File: src/rtl/mmio_uart_tx_pkg.sv
// Shared definitions for the memory-mapped UART transmitter: address map,
// STATUS layout and serializer state encodings.
package mmio_uart_tx_pkg;

  localparam logic [31:0] BASE_ADDR_DEFAULT = 32'hFFFF_0000;

  // Register select is DataAdr[2] inside the 8-byte window.
  localparam logic REG_TXDATA = 1'b0;
  localparam logic REG_STATUS = 1'b1;

  // STATUS[3:0]; the field order gives the bit positions.
  typedef struct packed {
    logic overflow;
    logic fifo_empty;
    logic fifo_full;
    logic busy;
  } status_t;

  typedef enum logic [1:0] {
    ST_IDLE  = 2'd0,
    ST_START = 2'd1,
    ST_DATA  = 2'd2,
    ST_STOP  = 2'd3
  } tx_state_e;

endpackage

File: src/rtl/mmio_uart_tx_if.sv
// Processor data-bus slice seen by the UART: store strobe, address, data, load return.
interface mmio_uart_tx_if;
  logic        MemWrite;
  logic [31:0] DataAdr;
  logic [31:0] WriteData;
  logic [31:0] ReadData;
  logic        sel;

  modport master (output MemWrite, DataAdr, WriteData, input ReadData, sel);
  modport slave  (input MemWrite, DataAdr, WriteData, output ReadData, sel);
endinterface

File: src/rtl/mmio_uart_tx_sync_fifo.sv
// Single-clock FIFO with extra-MSB pointers; a pop lets a push into a full FIFO proceed.
module sync_fifo #(
  parameter int WIDTH = 8,
  parameter int DEPTH = 4
) (
  input  logic             clk,
  input  logic             reset,
  input  logic             push_i,
  input  logic             pop_i,
  input  logic [WIDTH-1:0] din_i,
  output logic [WIDTH-1:0] dout_o,
  output logic             full_o,
  output logic             empty_o
);
  localparam int AW = $clog2(DEPTH);

  logic [AW:0]      wr_ptr_q, rd_ptr_q;
  logic [WIDTH-1:0] mem_q [DEPTH];
  logic             do_push, do_pop;

  assign empty_o = (wr_ptr_q == rd_ptr_q);
  assign full_o  = (wr_ptr_q[AW] != rd_ptr_q[AW]) && (wr_ptr_q[AW-1:0] == rd_ptr_q[AW-1:0]);
  assign do_pop  = pop_i && !empty_o;
  assign do_push = push_i && (!full_o || do_pop);
  assign dout_o  = mem_q[rd_ptr_q[AW-1:0]];

  // NOTE: state registers use non-blocking assignments so every flop samples pre-edge values.
  always_ff @(posedge clk or negedge reset) begin
    if (!reset) begin
      wr_ptr_q <= '0;
      rd_ptr_q <= '0;
    end else begin
      if (do_push) wr_ptr_q <= wr_ptr_q + (AW+1)'(1);
      if (do_pop)  rd_ptr_q <= rd_ptr_q + (AW+1)'(1);
    end
  end

  // NOTE: storage has no reset; the pointers alone define which entries are valid.
  always_ff @(posedge clk) begin
    if (do_push) mem_q[wr_ptr_q[AW-1:0]] <= din_i;
  end

endmodule

File: src/rtl/mmio_uart_tx.sv
// Memory-mapped 8N1 UART transmitter: TXDATA stores feed a FIFO drained by a
// START/DATA/STOP serializer; STATUS reports overflow, FIFO state and busy.
module mmio_uart_tx
  import mmio_uart_tx_pkg::*;
#(
  parameter logic [31:0] BASE_ADDR    = BASE_ADDR_DEFAULT,
  parameter int          CLKS_PER_BIT = 16,
  parameter int          FIFO_DEPTH   = 4
) (
  input  logic           clk,
  input  logic           reset,
  mmio_uart_tx_if.slave  bus,
  output logic           tx,
  output logic           irq
);
  localparam int             BW        = $clog2(CLKS_PER_BIT);
  localparam logic [BW-1:0]  BAUD_LAST = BW'(CLKS_PER_BIT - 1);

  tx_state_e     state_q, state_d;
  logic [BW-1:0] baud_q, baud_d;
  logic [2:0]    bit_q, bit_d;
  logic [7:0]    shift_q, shift_d;
  logic          tx_q, tx_d;
  logic          ovf_q, ovf_d;

  logic          push_req, clr_req, fifo_pop, fifo_full, fifo_empty, baud_last, busy;
  logic [7:0]    fifo_dout;
  status_t       status;
  logic          unused_bits;

  assign bus.sel     = (bus.DataAdr[31:3] == BASE_ADDR[31:3]);
  assign push_req    = bus.MemWrite && bus.sel && (bus.DataAdr[2] == REG_TXDATA);
  assign clr_req     = bus.MemWrite && bus.sel && (bus.DataAdr[2] == REG_STATUS) && bus.WriteData[3];
  assign unused_bits = ^{bus.WriteData[31:8], bus.DataAdr[1:0]};

  sync_fifo #(.WIDTH(8), .DEPTH(FIFO_DEPTH)) u_fifo (
    .clk     (clk),
    .reset   (reset),
    .push_i  (push_req),
    .pop_i   (fifo_pop),
    .din_i   (bus.WriteData[7:0]),
    .dout_o  (fifo_dout),
    .full_o  (fifo_full),
    .empty_o (fifo_empty)
  );

  assign busy         = (state_q != ST_IDLE);
  assign status       = {ovf_q, fifo_empty, fifo_full, busy};
  assign bus.ReadData = (bus.sel && (bus.DataAdr[2] == REG_STATUS)) ? {28'b0, status} : 32'b0;
  assign irq          = fifo_empty && !busy;
  assign tx           = tx_q;
  assign baud_last    = (baud_q == BAUD_LAST);

  // A same-cycle set beats the clear; a pop frees the slot so a push into full is not lost.
  always_comb begin
    ovf_d = ovf_q;
    if (clr_req) ovf_d = 1'b0;
    if (push_req && fifo_full && !fifo_pop) ovf_d = 1'b1;
  end

  // NOTE: every output of this block gets a default first so no latch can be inferred.
  always_comb begin
    state_d  = state_q;
    baud_d   = baud_q;
    bit_d    = bit_q;
    shift_d  = shift_q;
    tx_d     = tx_q;
    fifo_pop = 1'b0;
    case (state_q)
      ST_IDLE: begin
        tx_d = 1'b1;
        if (!fifo_empty) begin
          fifo_pop = 1'b1;
          shift_d  = fifo_dout;
          baud_d   = '0;
          tx_d     = 1'b0;
          state_d  = ST_START;
        end
      end
      ST_START: begin
        baud_d = baud_q + BW'(1);
        if (baud_last) begin
          baud_d  = '0;
          bit_d   = '0;
          tx_d    = shift_q[0];
          shift_d = {1'b0, shift_q[7:1]};
          state_d = ST_DATA;
        end
      end
      ST_DATA: begin
        baud_d = baud_q + BW'(1);
        if (baud_last) begin
          baud_d = '0;
          if (bit_q == 3'd7) begin
            tx_d    = 1'b1;
            state_d = ST_STOP;
          end else begin
            bit_d   = bit_q + 3'd1;
            tx_d    = shift_q[0];
            shift_d = {1'b0, shift_q[7:1]};
          end
        end
      end
      ST_STOP: begin
        baud_d = baud_q + BW'(1);
        if (baud_last) begin
          baud_d = '0;
          // Chain straight into the next frame so back-to-back bytes have no idle gap.
          if (!fifo_empty) begin
            fifo_pop = 1'b1;
            shift_d  = fifo_dout;
            tx_d     = 1'b0;
            state_d  = ST_START;
          end else begin
            tx_d    = 1'b1;
            state_d = ST_IDLE;
          end
        end
      end
      default: state_d = ST_IDLE;
    endcase
  end

  always_ff @(posedge clk or negedge reset) begin
    if (!reset) begin
      state_q <= ST_IDLE;
      baud_q  <= '0;
      bit_q   <= '0;
      shift_q <= '0;
      tx_q    <= 1'b1;
      ovf_q   <= 1'b0;
    end else begin
      state_q <= state_d;
      baud_q  <= baud_d;
      bit_q   <= bit_d;
      shift_q <= shift_d;
      tx_q    <= tx_d;
      ovf_q   <= ovf_d;
    end
  end

endmodule

File: src/flat_wrapper.sv
// flat-port wrapper written by rule: the top's interface ports become plain ports
module mmio_uart_tx_flat import mmio_uart_tx_pkg::*;
#(
  parameter logic [31:0] BASE_ADDR    = BASE_ADDR_DEFAULT,
  parameter int          CLKS_PER_BIT = 16,
  parameter int          FIFO_DEPTH   = 4
)
  (clk, reset, tx, irq, bus_MemWrite, bus_DataAdr, bus_WriteData, bus_ReadData, bus_sel);
  mmio_uart_tx_if bus_i ();
  input  logic clk;
  input  logic reset;
  output logic tx;
  output logic irq;
  input wire logic [$bits(bus_i.MemWrite)-1:0] bus_MemWrite;
  input wire logic [$bits(bus_i.DataAdr)-1:0] bus_DataAdr;
  input wire logic [$bits(bus_i.WriteData)-1:0] bus_WriteData;
  output wire logic [$bits(bus_i.ReadData)-1:0] bus_ReadData;
  output wire logic [$bits(bus_i.sel)-1:0] bus_sel;
  assign bus_i.MemWrite = bus_MemWrite;
  assign bus_i.DataAdr = bus_DataAdr;
  assign bus_i.WriteData = bus_WriteData;
  assign bus_ReadData = bus_i.ReadData;
  assign bus_sel = bus_i.sel;
  mmio_uart_tx #(.BASE_ADDR(BASE_ADDR), .CLKS_PER_BIT(CLKS_PER_BIT), .FIFO_DEPTH(FIFO_DEPTH)) u_core (.clk(clk), .reset(reset), .bus(bus_i), .tx(tx), .irq(irq));
endmodule
File: config.mk
export PLATFORM = ihp-sg13g2
export DESIGN_NAME = mmio_uart_tx_flat
export DESIGN_NICKNAME = d
export VERILOG_FILES = /design/src/rtl/mmio_uart_tx_pkg.sv /design/src/rtl/mmio_uart_tx_if.sv /design/src/rtl/mmio_uart_tx_sync_fifo.sv /design/src/rtl/mmio_uart_tx.sv /design/src/flat_wrapper.sv
export SDC_FILE = /design/constraint.sdc
export NUM_CORES = 1
export LEC_CHECK = 0
export BUFFER_PORTS_ARGS = -buffer_cell sg13g2_buf_2
export CORE_MARGIN = 20
export CORE_UTILIZATION = 50
export DETAILED_ROUTE_END_ITERATION = 10
export GPL_TIMING_DRIVEN = 0
export HOLD_SLACK_MARGIN = 0.1
export MAX_ROUTING_LAYER = Metal4
export PLACE_DENSITY = 0.76
export SYNTH_ARGS = -nofsm -noshare
export SYNTH_HDL_FRONTEND = slang
export SYNTH_SLANG_ARGS = --single-unit
File: constraint.sdc
create_clock -name clk -period 1.9 [get_ports clk]
set_input_delay 0.19 -clock clk [delete_from_list [all_inputs] [get_ports clk]]
set_output_delay 0.19 -clock clk [all_outputs]
set_load 0.05 [all_outputs]
## After elaboration in Yosys (flattened, before gate mapping)

Memory sizes are Yosys's and may differ from the RTL's.
Cells that the tools add are included.

| operators by class | value |
|---|---|
| bitwise gates (word level) | 1 |
| reductions and logical operators | 25 |
| mux-type cells | 34 |
| add/subtract/negate cells | 4 |
| equality and inequality tests | 15 |

Operator list:

| operator | count |
|---|---|
| $mux W8 | 5 |
| $pmux W8 S4 | 1 |
| $eq A29 B29 Y1 const B | 1 |
| $mux W1 | 12 |
| $mux W4 | 3 |
| $logic_and A1 B1 Y1 | 11 |
| $mux W2 | 5 |
| $add A3 B1 Y3 const B | 3 |
| $mux W3 | 3 |
| $ne A2 B1 Y1 const B | 4 |
| $pmux W2 S4 | 1 |
| $pmux W4 S2 | 1 |
| $reduce_and A4 Y1 | 2 |
| $pmux W3 S2 | 1 |
| $reduce_bool A2 Y1 | 3 |
| $reduce_and A5 Y1 | 1 |
| $add A4 B1 Y4 const B | 1 |
| $eq A2 B2 Y1 const B | 2 |
| $eq A4 B4 Y1 const B | 1 |
| $logic_not A1 Y1 | 4 |
| $ne A2 B2 Y1 const B | 2 |
| $pmux W1 S4 | 1 |
| $eq A3 B3 Y1 | 1 |
| $eq A3 B3 Y1 const B | 1 |
| 9 further kinds | 9 |

| storage, ports and cells | value |
|---|---|
| logic and storage cells | 88 |
| input port bits | 67 |
| register bits after elaboration | 25 |
| memories | 1 |
| memory bits (writable) | 32 |

Memory list:

| memory | words | bits a word | read ports | clocked after Yosys merged registers in | write ports | RTL line | source |
|---|---|---|---|---|---|---|---|
| u_core.u_fifo.mem_q | 4 | 8 | 1 | 0 | 1 | mmio_uart_tx_sync_fifo.sv:18 | `logic [WIDTH-1:0] mem_q [DEPTH];` |

## Logic depth before layout (Yosys ltp)

Gate-level depths: netlist of run 1.

| logic depth | value |
|---|---|
| word-level depth | 9 |
| mapped depth | 8 |
| depth with buffers taken out | 5 |

## Cells and area by module

A second synthesis of run 1 with hierarchy kept.

| unflattened totals | value |
|---|---|
| cells, all modules | 267 |
| area, all modules | 5377.9 µm² |

Modules (own cells, without submodules):

| module | sequential area each (µm²) | instances | cells each | area each (µm²) |
|---|---|---|---|---|
| sync_fifo | 1861.6 | 1 | 112 | 3124.4 |
| mmio_uart_tx | 930.8 | 1 | 155 | 2253.5 |

## Worst setup path before layout of run 1

OpenSTA, ideal clock, no wires.

| path | value |
|---|---|
| kind | input port to output port |
| start point | input bus_DataAdr[9] |
| end point | output bus_ReadData[0] |
| arrival time | 1652 ps |
| slack | 58 ps |
| stages on the path | 5 |
| path through | or2_1 nor4_1 nand4_1 nor3_1 and3_1 |

| on the way | value |
|---|---|
| word-level cells in the longest chain between the ends | 3 |

Ends and longest elaborated chain:

| item | RTL line | source |
|---|---|---|
| from (decl) | flat_wrapper.sv:15 | `input wire logic [$bits(bus_i.DataAdr)-1:0] bus_DataAdr;` |
| $eq A29 B29 Y1 | mmio_uart_tx.sv:31 | `assign bus.sel = (bus.DataAdr[31:3] == BASE_ADDR[31:3]);` |
| via bus_sel | flat_wrapper.sv:18 | `output wire logic [$bits(bus_i.sel)-1:0] bus_sel;` |
| $logic_and A1 B1 Y1 | mmio_uart_tx.sv:49 | `assign bus.ReadData = (bus.sel && (bus.DataAdr[2] == REG_STATUS)) ? {28'b0, status} : 32'b0;` |
| $mux W4 | mmio_uart_tx.sv:49 |  |
| to (decl) | flat_wrapper.sv:17 | `output wire logic [$bits(bus_i.ReadData)-1:0] bus_ReadData;` |

The timed path passes the listed nets, and every way through them passes these cells.

## Worst setup path after layout of run 1

| path | value |
|---|---|
| start point | register u_core.state_q[1] |
| end point | memory u_core.u_fifo.mem_q[3][1] |

| on the way | value |
|---|---|
| word-level cells in the longest chain between the ends | 7 |
| elaborated cells between the ends (all ways) | 8 |

Ends and longest elaborated chain:

| item | RTL line | source |
|---|---|---|
| from (decl) | mmio_uart_tx.sv:19 | `tx_state_e state_q, state_d;` |
| from (signal assigned) | mmio_uart_tx.sv:133 | `state_q <= state_d;` |
| $eq A2 B2 Y1 or $logic_not A2 Y1 (tied branches) | mmio_uart_tx.sv:69 | `case (state_q)` |
| $pmux W1 S2 * | mmio_uart_tx.sv:69 |  |
| $logic_and A1 B1 Y1 * | mmio_uart_tx_sync_fifo.sv:23 | `assign do_pop = pop_i && !empty_o;` |
| $logic_or A1 B1 Y1 * | mmio_uart_tx_sync_fifo.sv:24 | `assign do_push = push_i && (!full_o \|\| do_pop);` |
| $logic_and A1 B1 Y1 * | mmio_uart_tx_sync_fifo.sv:24 |  |
| $mux W1 * | mmio_uart_tx_sync_fifo.sv:40 | `if (do_push) mem_q[wr_ptr_q[AW-1:0]] <= din_i;` |
| $mux W1 (not written as such) * | mmio_uart_tx_sync_fifo.sv:40 |  |
| to (decl) | mmio_uart_tx_sync_fifo.sv:18 |  |

Every way passes the cells marked *; elsewhere a longest branch is shown, timed or not.

==> flow_metrics.py, run 1 <==
metrics = {
    "critical_path": {
        "critical_path_required_ns": 2.11,
        "cpMostUsedCell": "buf_2",
        "max_stage_delay_ns": 0.26,
        "cp_cell_sequence": "buf_4, buf_1, or2_1, buf_2, o21ai_1, nor3_2, nor4_1, buf_2, buf_2, mux2_1",
        "critPathLaunchType": "register",
        "r2r-start": "u_core.state_q[1]$_DFFE_PN0P_",
        "rrSetupSlack_ns": 0.20,
        "critPathArrivalTime_ns": 1.91,
        "crit_fanout": 8,
        "crit_family": "buffers and inverters",
        "worst-path-buf-inv": 5,
        "r2r_cells": 10,
        "timing.setup.critical_path_class": "register to register",
        "cpMaxStageDelayCell": "nor3_2",
        "worstReg2RegEnd": "u_core.u_fifo.mem_q[3][1]$_DFFE_PP_",
        "end_kind": "register",
    },
    "pwr": {
        "pwr-share-comb_pct": 5.8,
        "p_clk_share_pct": 35.7,
        "total_power_uw": 2800,
        "p_switching_uw": 472,
        "seq_power_share_pct": 58.5,
        "peakVddDrop_mv": 3.40,
        "power_leakage_uw": 0.273,
        "p_int_uw": 2330,
        "power_density_nw_per_um2": 394,
        "p_sw_share_pct": 16.8,
    },
    "die": {
        "num_rows": 27,
        "core-area_sq_um": 10700,
        "die_x_microns": 145,
        "fp.dieH_microns": 145,
        "start_util_pct": 51.8,
        "ios": 102,
        "die_area_sq_um": 21100,
        "taps": 0,
    },
    "layout": {
        "seq_area_sq_um": 2790,
        "design_area_sq_um": 7110,
        "multi_input_area_sq_um": 2360,
        "area_growth_pct": 27.9,
        "final_util_pct": 66.3,
        "n_antenna_cell": 0,
        "layout_commonest_cell": "dfrbpq_1",
        "fill_cells": 506,
        "drive_gt1_share_pct": 18.4,
        "nNetsFinal": 492,
        "most-common-layout-cells": "57 x dfrbpq_1, 50 x buf_2, 47 x mux2_1",
    },
    "clock_tree": {
        "clk_path_buf_depth": 2,
        "cts_max_level": 4,
        "root_buffer": "buf_4",
        "cts_buffers": 17,
        "cts.reportedPaths.clkPinSlew_ns": 0.03,
        "insertion_delay_ns": 0.33,
        "clock_sinks": 57,
        "cts_tree": "done",
    },
    "yosys": {
        "synth_compound_area_share_pct": 4.77,
        "synth_comb_area_leader": "multiplexers",
        "synthXorXnorAreaFrac_pct": 2.87,
        "yosys_warnings": 1,
        "synth_mux_area_share_pct": 20.8,
        "synthCells": 280,
        "syn_area_per_cell_sq_um": 19.8,
        "yosys_register_bits": 57,
        "ys_types": 32,
        "ys_seq_area_share_pct": 50.2,
        "synthSimpleGateAreaFrac_pct": 14.0,
        "syn_area_sq_um": 5560,
    },
    "route": {
        "vias": 2274,
        "drtPass1Iterations": 4,
        "viasPerCell": 5.29,
        "route.detailed.drc": 0,
        "drtAntennaViolNets": 0,
        "drtIter0Drc": 101,
        "wire_per_inst_microns": 22.7,
        "drt-total-wl_microns": 9780,
    },
    "placed_design": {
        "place_congestion": 0.618,
        "io_buffers": 47,
        "place_ws_ns": 0.0299,
        "place_area_sq_um": 6480,
        "dpl.hpwl_microns": 7640,
    },
    "global_route": {
        "grt_pass1_wl_microns": 15500,
        "grt_pass1_vias": 2372,
        "gr-total-overflow": 0,
        "antenna_found_initial": 0,
        "grt_util_all_layers_pct": 9.13,
        "grt_max_degree": 17,
    },
    "timing": {
        "relSlewSlack_pct": 82.1,
        "hold_violations": 0,
        "finalClockSkew_ns": 0.00545,
        "final.period_utilization_pct": 89.4,
        "fin_crit_ns": 1.70,
        "finalWorstSetupSlack_ns": 0.202,
        "worst_slew_pin_slew_ns": 0.448,
        "setup_viol": 0,
        "rsz0062_at_grt": "false",
        "drv_fanout": 1,
        "fmax_mhz": 589,
        "slew_viol_final": 0,
        "fin_tns_setup_ns": 0,
    },
    "run": {
        "maxCapViolCount": 0,
    },
    "outcome": {
        "status": "finished, violations left",
        "violations": "max-fanout violations",
    },
    "min_path": {
        "min_path_cells": 3,
        "hp-start": "bus_DataAdr[2]",
        "hold_class": "primary input to register",
        "holdPathEnd": "u_core.ovf_q$_DFFE_PN0P_",
    },
}
## per-stage QoR
stage          hold WS [ns]  std cells
3_3_place_gp          0.279        385
6_report              0.147        430
3_5_place_dp          0.288        395
2_1_floorplan         0.266        338
4_1_cts               0.142        427
5_1_grt               0.138        430
## power groups by stage
stage	Sequential (uW)	Clock, uW	Combinational [uW]
after floorplan	1650	0	99.8
after global placement	1660	0	143
after detailed placement	1660	0	147
after CTS	1640	1020	157
after global routing	1640	1070	177
final	1640	1000	162
## routing by layer
metal,global-route usage [%],wire length (microns),up-vias
Metal4,0.0869,118,0
Metal3,9.18,3880,32
Metal1,-,-,1256
Metal5,-,0,-
Metal2,18.1,5780,986
## cells by family (layout without fill, tap and decap cells)
family	Yosys count	after routing
DFF	57	57
and+or+nand+nor	77	77
other	2	60
buffers and inverters	52	144
AOI/OAI and AO/OA	26	26
muxes	55	55
xor gates and xnor gates	11	11
## how the worst max path moves through the flow
stage	startpoint	end	slack, ns	cells past startpoint
final	u_core.state_q[1]$_DFFE_PN0P_	u_core.u_fifo.mem_q[3][1]$_DFFE_PP_	0.20	10
after global routing	u_core.u_fifo.rd_ptr_q[0]$_DFFE_PN0P_	irq	0.07	7
after CTS	u_core.state_q[1]$_DFFE_PN0P_	u_core.u_fifo.mem_q[2][5]$_DFFE_PP_	0.02	8
after detailed placement	u_core.state_q[1]$_DFFE_PN0P_	u_core.u_fifo.mem_q[2][5]$_DFFE_PP_	0.03	8
after global placement	u_core.baud_q[0]$_DFFE_PN0P_	u_core.u_fifo.mem_q[2][5]$_DFFE_PP_	0.09	6
after floorplan	bus_DataAdr[9]	bus_ReadData[0]	0.06	5
## synthesized netlist by cell type
| cell | n | area share (%) |
|---|---|---|
| or4_2 | 1 | 0.29 |
| buf_1 | 34 | 4.4 |
| or2_1 | 4 | 0.65 |
| and3_1 | 5 | 1.1 |
| nand2_1 | 9 | 1.2 |
| buf_2 | 2 | 0.33 |
| tielo | 1 | 0.13 |
| a221oi_1 | 3 | 0.78 |
| mux2_1 | 47 | 15 |
| nor2b_1 | 5 | 0.82 |
| inv_1 | 12 | 1.2 |
| nor2_1 | 10 | 1.3 |
| or3_1 | 1 | 0.23 |
| a21o_1 | 3 | 0.69 |
| dfrbpq_1 | 57 | 50 |
| nand4_1 | 5 | 0.98 |
| nor4_1 | 6 | 1.2 |
| tiehi | 1 | 0.13 |
| xor2_1 | 2 | 0.52 |
| nor3_1 | 4 | 0.65 |
| mux4_1 | 8 | 5.5 |
| a21oi_1 | 7 | 1.1 |
| a22oi_1 | 1 | 0.20 |
| nand2b_1 | 4 | 0.65 |
| buf_4 | 4 | 1.0 |
| nand3_1 | 10 | 1.6 |
| nor3_2 | 1 | 0.29 |
| and2_1 | 5 | 0.82 |
| xnor2_1 | 9 | 2.4 |
| nor4_2 | 3 | 1.2 |
| o21ai_1 | 12 | 2.0 |
| and4_1 | 4 | 1.0 |
## worst min-delay path: cells and delay by family
family / cells / cell delay (ns)
buffers and inverters: 1 / 0.09
AO/OA/AOI/OAI: 1 / 0.11
AND/OR/NAND/NOR: 1 / 0.05
## flip-flops by register name (all words and copies together) (netlist names), 2 cells and up
signal and cells:
u_core.baud_q 4, u_core.bit_q 3, u_core.shift_q 8, u_core.state_q 2, u_core.u_fifo.mem_q 32, u_core.u_fifo.rd_ptr_q 3
u_core.u_fifo.wr_ptr_q 3
## cell type report
class	instances	share of cell area (%)
plain buffers	40	4.54
tie cells	60	6.12
repair buffers	68	9.87
flip-flops and latches	57	39.3
inverters	12	0.919
multi-input cells	169	33.2
clock buffers	17	5.51
clock inverters	7	0.536
## timing repair
item,in CTS,in global routing
hold endpoints to repair,32,0
setup buffers,0,3
hold buffers,8,0
resized for setup,0,1
endpoints found under the setup margin,0,31
Note: power is estimated with default switching activity, not from simulation.
==> run 2: changes to the inputs <==
--- a/config.mk
+++ b/config.mk
@@ -12,7 +12,8 @@
 export GPL_TIMING_DRIVEN = 0
 export HOLD_SLACK_MARGIN = 0.1
 export MAX_ROUTING_LAYER = Metal4
-export PLACE_DENSITY = 0.76
+export PLACE_DENSITY = 0.77
 export SYNTH_ARGS = -nofsm -noshare
 export SYNTH_HDL_FRONTEND = slang
+export SYNTH_HIERARCHICAL = 1
 export SYNTH_SLANG_ARGS = --single-unit
==> run 2 against run 1 <==
  * The flow still finishes with violations (max-fanout violations)
  * Non-clock buffer count grew 4
  * Total power shrank 0.77%
  * Global-route usage grew 0.50 points
  * Hold slack gained 0.052 ns
  * Design area shrank 2.1%
  * Cell count shrank 2.3%
  * Count of clock-buffer cells in the layout is the same
  * Clock skew grew 0.0023 ns
  * Clock power is essentially flat
  * Via count shrank 6.7%
  * Critical path type unchanged
==> flow_metrics.py, run 2 <==
metrics = {
    "layout": {
        "most-common-layout-cells": "57 x dfrbpq_1, 51 x buf_2, 46 x buf_1, 46 x mux2_1, 32 x tiehi",
        "area_growth_pct": 29.4,
        "n_antenna_cell": 0,
        "layout_commonest_cell": "dfrbpq_1",
        "largest_reg_flops": 32,
        "final_util_pct": 68.6,
        "instances_no_fill": 420,
        "design_area_sq_um": 6960,
        "drive_gt1_share_pct": 18.3,
        "fill_cells": 482,
        "nNetsFinal": 482,
    },
    "die": {
        "num_rows": 26,
        "die_area_sq_um": 20700,
        "fp.dieH_microns": 144,
        "ios": 102,
        "core-area_sq_um": 10100,
        "die_x_microns": 144,
        "taps": 0,
        "start_util_pct": 53.0,
    },
    "clock_tree": {
        "cts_buffers": 17,
        "cts_max_level": 4,
        "cts.reportedPaths.clkPinSlew_ns": 0.03,
        "root_buffer": "buf_4",
        "insertion_delay_ns": 0.33,
        "clock_sinks": 57,
        "clk_path_buf_depth": 2,
        "cts_tree": "done",
    },
    "critical_path": {
        "critPathArrivalTime_ns": 1.96,
        "crit_fanout": 8,
        "cpMaxStageDelayCell": "dfrbpq_1",
        "end_kind": "register",
        "rrSetupSlack_ns": 0.15,
        "cp_cell_sequence": "buf_2, buf_1, or2_1, buf_1, o21ai_1, nand2b_1, inv_1, inv_1, and4_1, buf_4, nor3_1, buf_2, buf_4, mux2_1",
        "timing.setup.critical_path_class": "register to register",
        "critPathLaunchType": "register",
        "critical_path_required_ns": 2.11,
        "max_stage_delay_ns": 0.17,
    },
    "pwr": {
        "p_sw_share_pct": 16.4,
        "p_clk_share_pct": 35.7,
        "peakVddDrop_mv": 5.36,
        "p_int_uw": 2330,
        "p_switching_uw": 456,
        "seq_power_share_pct": 58.9,
        "power_density_nw_per_um2": 400,
        "power_leakage_uw": 0.242,
        "pwr-share-comb_pct": 5.3,
    },
    "run": {
        "maxCapViolCount": 0,
    },
    "timing": {
        "relSlewSlack_pct": 86.2,
        "worst_slew_pin_slew_ns": 0.345,
        "hold_violations": 0,
        "setup_viol": 0,
        "hold_ws_ns": 0.199,
        "fin_crit_ns": 1.75,
        "fin_tns_setup_ns": 0,
        "drv_fanout": 1,
        "finalClockSkew_ns": 0.00775,
        "slew_viol_final": 0,
        "final.period_utilization_pct": 91.9,
        "fmax_mhz": 573,
        "rsz0062_at_grt": "false",
    },
    "yosys": {
        "synthXorXnorAreaFrac_pct": 3.24,
        "synth_mux_area_share_pct": 21.2,
        "syn_area_per_cell_sq_um": 20.1,
        "synthCells": 267,
        "synth_comb_area_leader": "multiplexers",
        "ys_types": 30,
        "synth_common_cells": "57 x dfrbpq_1, 46 x mux2_1, 35 x buf_1",
        "syn_area_sq_um": 5380,
        "yosys_warnings": 5,
        "ys_seq_area_share_pct": 51.9,
        "yosys_register_bits": 57,
        "yosysTopAreaCell": "dfrbpq_1",
        "synth_compound_area_share_pct": 3.68,
        "synthSimpleGateAreaFrac_pct": 12.7,
        "synth_top_area_share_pct": 51.9,
        "ys_top_cells_by_area": "dfrbpq_1 52%, mux2_1 16%, mux4_1 5.7%, buf_1 4.7%, nand2_1 1.9%",
        "synth_most_common_cell": "dfrbpq_1",
        "ys.flop_type": "dfrbpq_1",
    },
    "outcome": {
        "violations": "max-fanout violations",
        "status": "finished, violations left",
    },
    "route": {
        "viasPerCell": 5.05,
        "drtPass1Iterations": 4,
        "dr_wl_metal3_microns": 3650,
        "drtIter0Drc": 87,
        "wl_metal4_microns": 67,
        "vias": 2122,
        "wl_metal2_microns": 6110,
        "route.detailed.drc": 0,
        "drtAntennaViolNets": 0,
        "wire_per_inst_microns": 23.4,
        "drt-total-wl_microns": 9830,
    },
    "global_route": {
        "grt_max_degree": 17,
        "antenna_found_initial": 0,
        "grt_pass1_vias": 2302,
        "grt_pass1_wl_microns": 15300,
        "grt_util_all_layers_pct": 9.63,
        "gr-total-overflow": 0,
    },
    "placed_design": {
        "dp_cells": 383,
        "io_buffers": 47,
        "dpl.hpwl_microns": 7720,
        "place_area_sq_um": 6310,
        "place_congestion": 0.596,
    },
    "min_path": {
        "hold_class": "primary input to async pin",
    },
}
## run 2: cell count changes after synthesis, moves of 3 or more
cell and change:
and2_1 +4, nand2_1 +5, nand3_1 -5, or2_1 -3, nor4_1 -6, and3_1 -3
xor2_1 +3
## run 2: metrics by stage
step,setup slack [ns],power (uW)
final,0.154,2780
after global routing,0.0132,2870
after CTS,0.0228,2800
after detailed placement,-0.0951,1790
after global placement,0.00288,1780
after floorplan,0.00510,1740
## run 2: what timing repair did
item,in CTS,in global routing
setup buffers,1,2
hold buffers,10,0
gates resized for setup,1,1
pin swaps,1,1
endpoints found under the hold margin,33,0
endpoints found under the setup margin,14,23
## run 2: path summary, 6_finish.rpt
path | from | to | cells after the start
setup / recovery | u_core/state_q[1]$_DFFE_PN0P_ | u_core/u_fifo/mem_q[3][5]$_DFFE_PP_ | 14
hold / removal | reset | u_core/baud_q[2]$_DFFE_PN0P_ | 2
setup reg to reg | u_core/state_q[1]$_DFFE_PN0P_ | u_core/u_fifo/mem_q[3][5]$_DFFE_PP_ | 14
hold reg to reg | u_core/u_fifo/wr_ptr_q[2]$_DFFE_PN0P_ | u_core/u_fifo/wr_ptr_q[2]$_DFFE_PN0P_ | 1
max in group asynchronous | reset | u_core/u_fifo/rd_ptr_q[2]$_DFFE_PN0P_ | 3
min in group clk | bus_DataAdr[2] | u_core/u_fifo/wr_ptr_q[0]$_DFFE_PN0P_ | 6
## run 2: cell families (layout without fill, tap and decap cells)
| kind of cell | count (synthesis) | in the layout |
|---|---|---|
| other | 2 | 60 |
| AND/OR/NAND/NOR | 70 | 70 |
| XOR/XNOR | 12 | 12 |
| AO/OA/AOI/OAI | 20 | 20 |
| buffers and inverters | 52 | 147 |
| multiplexers | 54 | 54 |
| flip-flops | 57 | 57 |
## run 2: layer usage
layer | part of all wire [%] | up-vias | global-route usage [%]
Metal1 | - | 1192 | -
Metal2 | 62 | 916 | 19.4
Metal3 | 37 | 14 | 9.53
Metal4 | 0.68 | 0 | 0
Metal5 | 0 | - | -
## run 2: critical path: cells and delay by family (launching register included)
family | cells | cell delay, ns
mux | 1 | 0.17
buf+inv | 8 | 0.82
flops | 1 | 0.17
simple gates | 4 | 0.41
compound gates | 1 | 0.06
## run 2: layout make-up
class,count,area [sq um],share of cell area (%)
inverter,11,59.9,0.860
clock buffer,17,392,5.63
timing repair buffer,71,731,10.5
buffer,41,319,4.59
clock inverter,7,38.1,0.547
tie,60,435,6.26
multi-input combinational,156,2190,31.5
sequential,57,2790,40.1
## run 2: power by group through the flow
stage	registers [uW]	logic, uW	clock network, uW
2_1_floorplan	1650	88.2	0
3_3_place_gp	1650	128	0
3_5_place_dp	1660	133	0
4_1_cts	1640	144	1020
5_1_grt	1640	161	1070
6_report	1640	149	994
==> run 3: changes to the inputs <==
--- a/config.mk
+++ b/config.mk
@@ -13,6 +13,7 @@
 export HOLD_SLACK_MARGIN = 0.1
 export MAX_ROUTING_LAYER = Metal4
 export PLACE_DENSITY = 0.77
+export REMOVE_ABC_BUFFERS = 1
 export SYNTH_ARGS = -nofsm -noshare
 export SYNTH_HDL_FRONTEND = slang
 export SYNTH_HIERARCHICAL = 1
==> run 3 against run 2 <==
  * The run still ends with max-fanout violations unresolved
  * Hold slack improved by 0.062 ns
  * Clock power barely moved
  * Sequential power barely moved
  * Largest cell class unchanged
==> flow_metrics.py, run 3 (synthesized netlist as in run 2, its figures left out) <==
metrics = {
    "layout": {
        "n_antenna_cell": 0,
        "drive_gt1_share_pct": 20.3,
        "instances_no_fill": 385,
        "area_growth_pct": 25.1,
        "nNetsFinal": 447,
        "final_util_pct": 66.3,
        "most-common-layout-cells": "56 x dfrbpq_1, 47 x buf_2, 46 x mux2_1",
        "largest_reg_flops": 32,
        "layout_commonest_cell": "dfrbpq_1",
        "fill_cells": 465,
    },
    "die": {
        "core-area_sq_um": 10100,
        "ios": 102,
        "taps": 0,
        "start_util_pct": 53.0,
        "die_area_sq_um": 20700,
        "die_x_microns": 144,
        "fp.dieH_microns": 144,
        "num_rows": 26,
    },
    "pwr": {
        "peakVddDrop_mv": 3.57,
        "p_int_uw": 2320,
        "p_clk_share_pct": 35.8,
        "pwr-share-comb_pct": 4.9,
        "power_leakage_uw": 0.261,
        "power_density_nw_per_um2": 412,
        "seq_power_share_pct": 59.2,
        "p_sw_share_pct": 16.3,
        "p_switching_uw": 453,
    },
    "critical_path": {
        "crit_fanout": 8,
        "cp_cell_sequence": "buf_4, xnor2_1, nand3b_1, inv_1, nand2b_1, inv_1, inv_1, and4_2, or3_2, mux2_1",
        "end_kind": "register",
        "cpMaxStageDelayCell": "and4_2",
        "crit_family": "simple AND/OR/NAND/NOR gates",
        "critical_path_required_ns": 2.11,
        "critPathArrivalTime_ns": 1.97,
        "worstReg2RegEnd": "u_core/u_fifo/mem_q[2][0]$_DFFE_PP_",
        "rrSetupSlack_ns": 0.14,
        "r2r-start": "u_core/u_fifo/rd_ptr_q[0]$_DFFE_PN0P_",
        "max_stage_delay_ns": 0.22,
        "critPathLaunchType": "register",
        "timing.setup.critical_path_class": "register to register",
        "cpMostUsedCell": "inv_1",
        "worst-path-buf-inv": 4,
        "r2r_cells": 10,
    },
    "placed_design": {
        "dp_cells": 343,
        "io_buffers": 47,
        "place_congestion": 0.590,
        "dpl.hpwl_microns": 7300,
    },
    "global_route": {
        "grt_util_all_layers_pct": 9.40,
        "grt_max_degree": 17,
        "grt_pass1_wl_microns": 14800,
        "gr-total-overflow": 0,
        "antenna_found_initial": 0,
        "grt_pass1_vias": 2160,
    },
    "min_path": {
        "hold_class": "primary input to async pin",
    },
    "route": {
        "drtIter0Drc": 144,
        "wire_per_inst_microns": 25.4,
        "drtPass1Iterations": 4,
        "drt-total-wl_microns": 9780,
        "drtAntennaViolNets": 0,
        "viasPerCell": 5.42,
        "route.detailed.drc": 0,
        "vias": 2087,
    },
    "clock_tree": {
        "cts_max_level": 4,
        "root_buffer": "buf_4",
        "clock_sinks": 57,
        "insertion_delay_ns": 0.33,
        "cts_buffers": 17,
        "cts_tree": "done",
        "cts.reportedPaths.clkPinSlew_ns": 0.03,
        "clk_path_buf_depth": 2,
    },
    "timing": {
        "relSlewSlack_pct": 90.8,
        "drv_fanout": 1,
        "slew_viol_final": 0,
        "fmax_mhz": 569,
        "fin_crit_ns": 1.76,
        "final.period_utilization_pct": 92.5,
        "setup_viol": 0,
        "finalClockSkew_ns": 0.0103,
        "hold_violations": 0,
        "worst_slew_pin_slew_ns": 0.230,
    },
    "outcome": {
        "status": "finished, violations left",
        "violations": "max-fanout violations",
    },
    "run": {
        "maxCapViolCount": 0,
    },
}
==> run 3: worst max path at each step <==
stage,slack (ns),cells after the start,end,from
3_3_place_gp,-0.66,9,u_core/u_fifo/mem_q[3][0]$_DFFE_PP_,u_core/u_fifo/rd_ptr_q[0]$_DFFE_PN0P_
2_1_floorplan,-0.18,7,u_core/u_fifo/mem_q[3][0]$_DFFE_PP_,bus_DataAdr[13]
3_5_place_dp,-0.46,10,u_core/u_fifo/mem_q[0][5]$_DFFE_PP_,u_core/u_fifo/rd_ptr_q[0]$_DFFE_PN0P_
5_1_grt,-0.007,10,u_core/u_fifo/mem_q[2][0]$_DFFE_PP_,u_core/u_fifo/rd_ptr_q[0]$_DFFE_PN0P_
4_1_cts,0.01,9,u_core/u_fifo/mem_q[3][3]$_DFFE_PP_,u_core/baud_q[1]$_DFFE_PN0P_
6_report,0.14,10,u_core/u_fifo/mem_q[2][0]$_DFFE_PP_,u_core/u_fifo/rd_ptr_q[0]$_DFFE_PN0P_
==> run 3: power by group through the flow <==
stage	registers [uW]	logic, uW	clock network [uW]
2_1_floorplan	1650	76.8	0
3_3_place_gp	1650	116	0
3_5_place_dp	1660	121	0
4_1_cts	1640	132	1010
5_1_grt	1640	147	1070
6_report	1640	137	992
==> run 3: layout make-up <==
cell class | count | area [sq um] | share of cell area (%)
inverters | 11 | 59.9 | 0.890
repair buffers | 77 | 806 | 12.0
flip-flops and latches | 57 | 2790 | 41.5
tie cells | 60 | 435 | 6.47
clock inverters | 7 | 38.1 | 0.566
multi-input cells | 156 | 2200 | 32.7
clock buffers | 17 | 392 | 5.83
==> run 3: repair_timing <==
item / CTS / global route
hold buffers: 10 / 0
pin swaps: 2 / 3
gates resized for setup: 7 / 4
endpoints found under the setup margin: 42 / 24
endpoints found under the hold margin: 33 / 0
gates cloned: 0 / 0
setup buffers: 3 / 5
==> run 3: per-layer routing <==
layer	global-route usage, %	wire length [microns]
Metal2	19.3	5930
Metal3	8.88	3480
Metal4	0.206	373
Metal5	-	0
==> run 3: stage by stage <==
stage	hold WS, ns	setup WS, ns	total power [uW]	cell area (sq um)	TNS, ns
after floorplan	0.264	-0.181	1730	5480	-1.64
after global placement	0.275	-0.662	1770	5910	-14.63
after detailed placement	0.289	-0.457	1780	5990	-13.06
after CTS	0.246	0.0136	2780	6670	0
after global routing	0.240	-0.00699	2850	6730	-0.0174
final	0.261	0.142	2770	6730	0
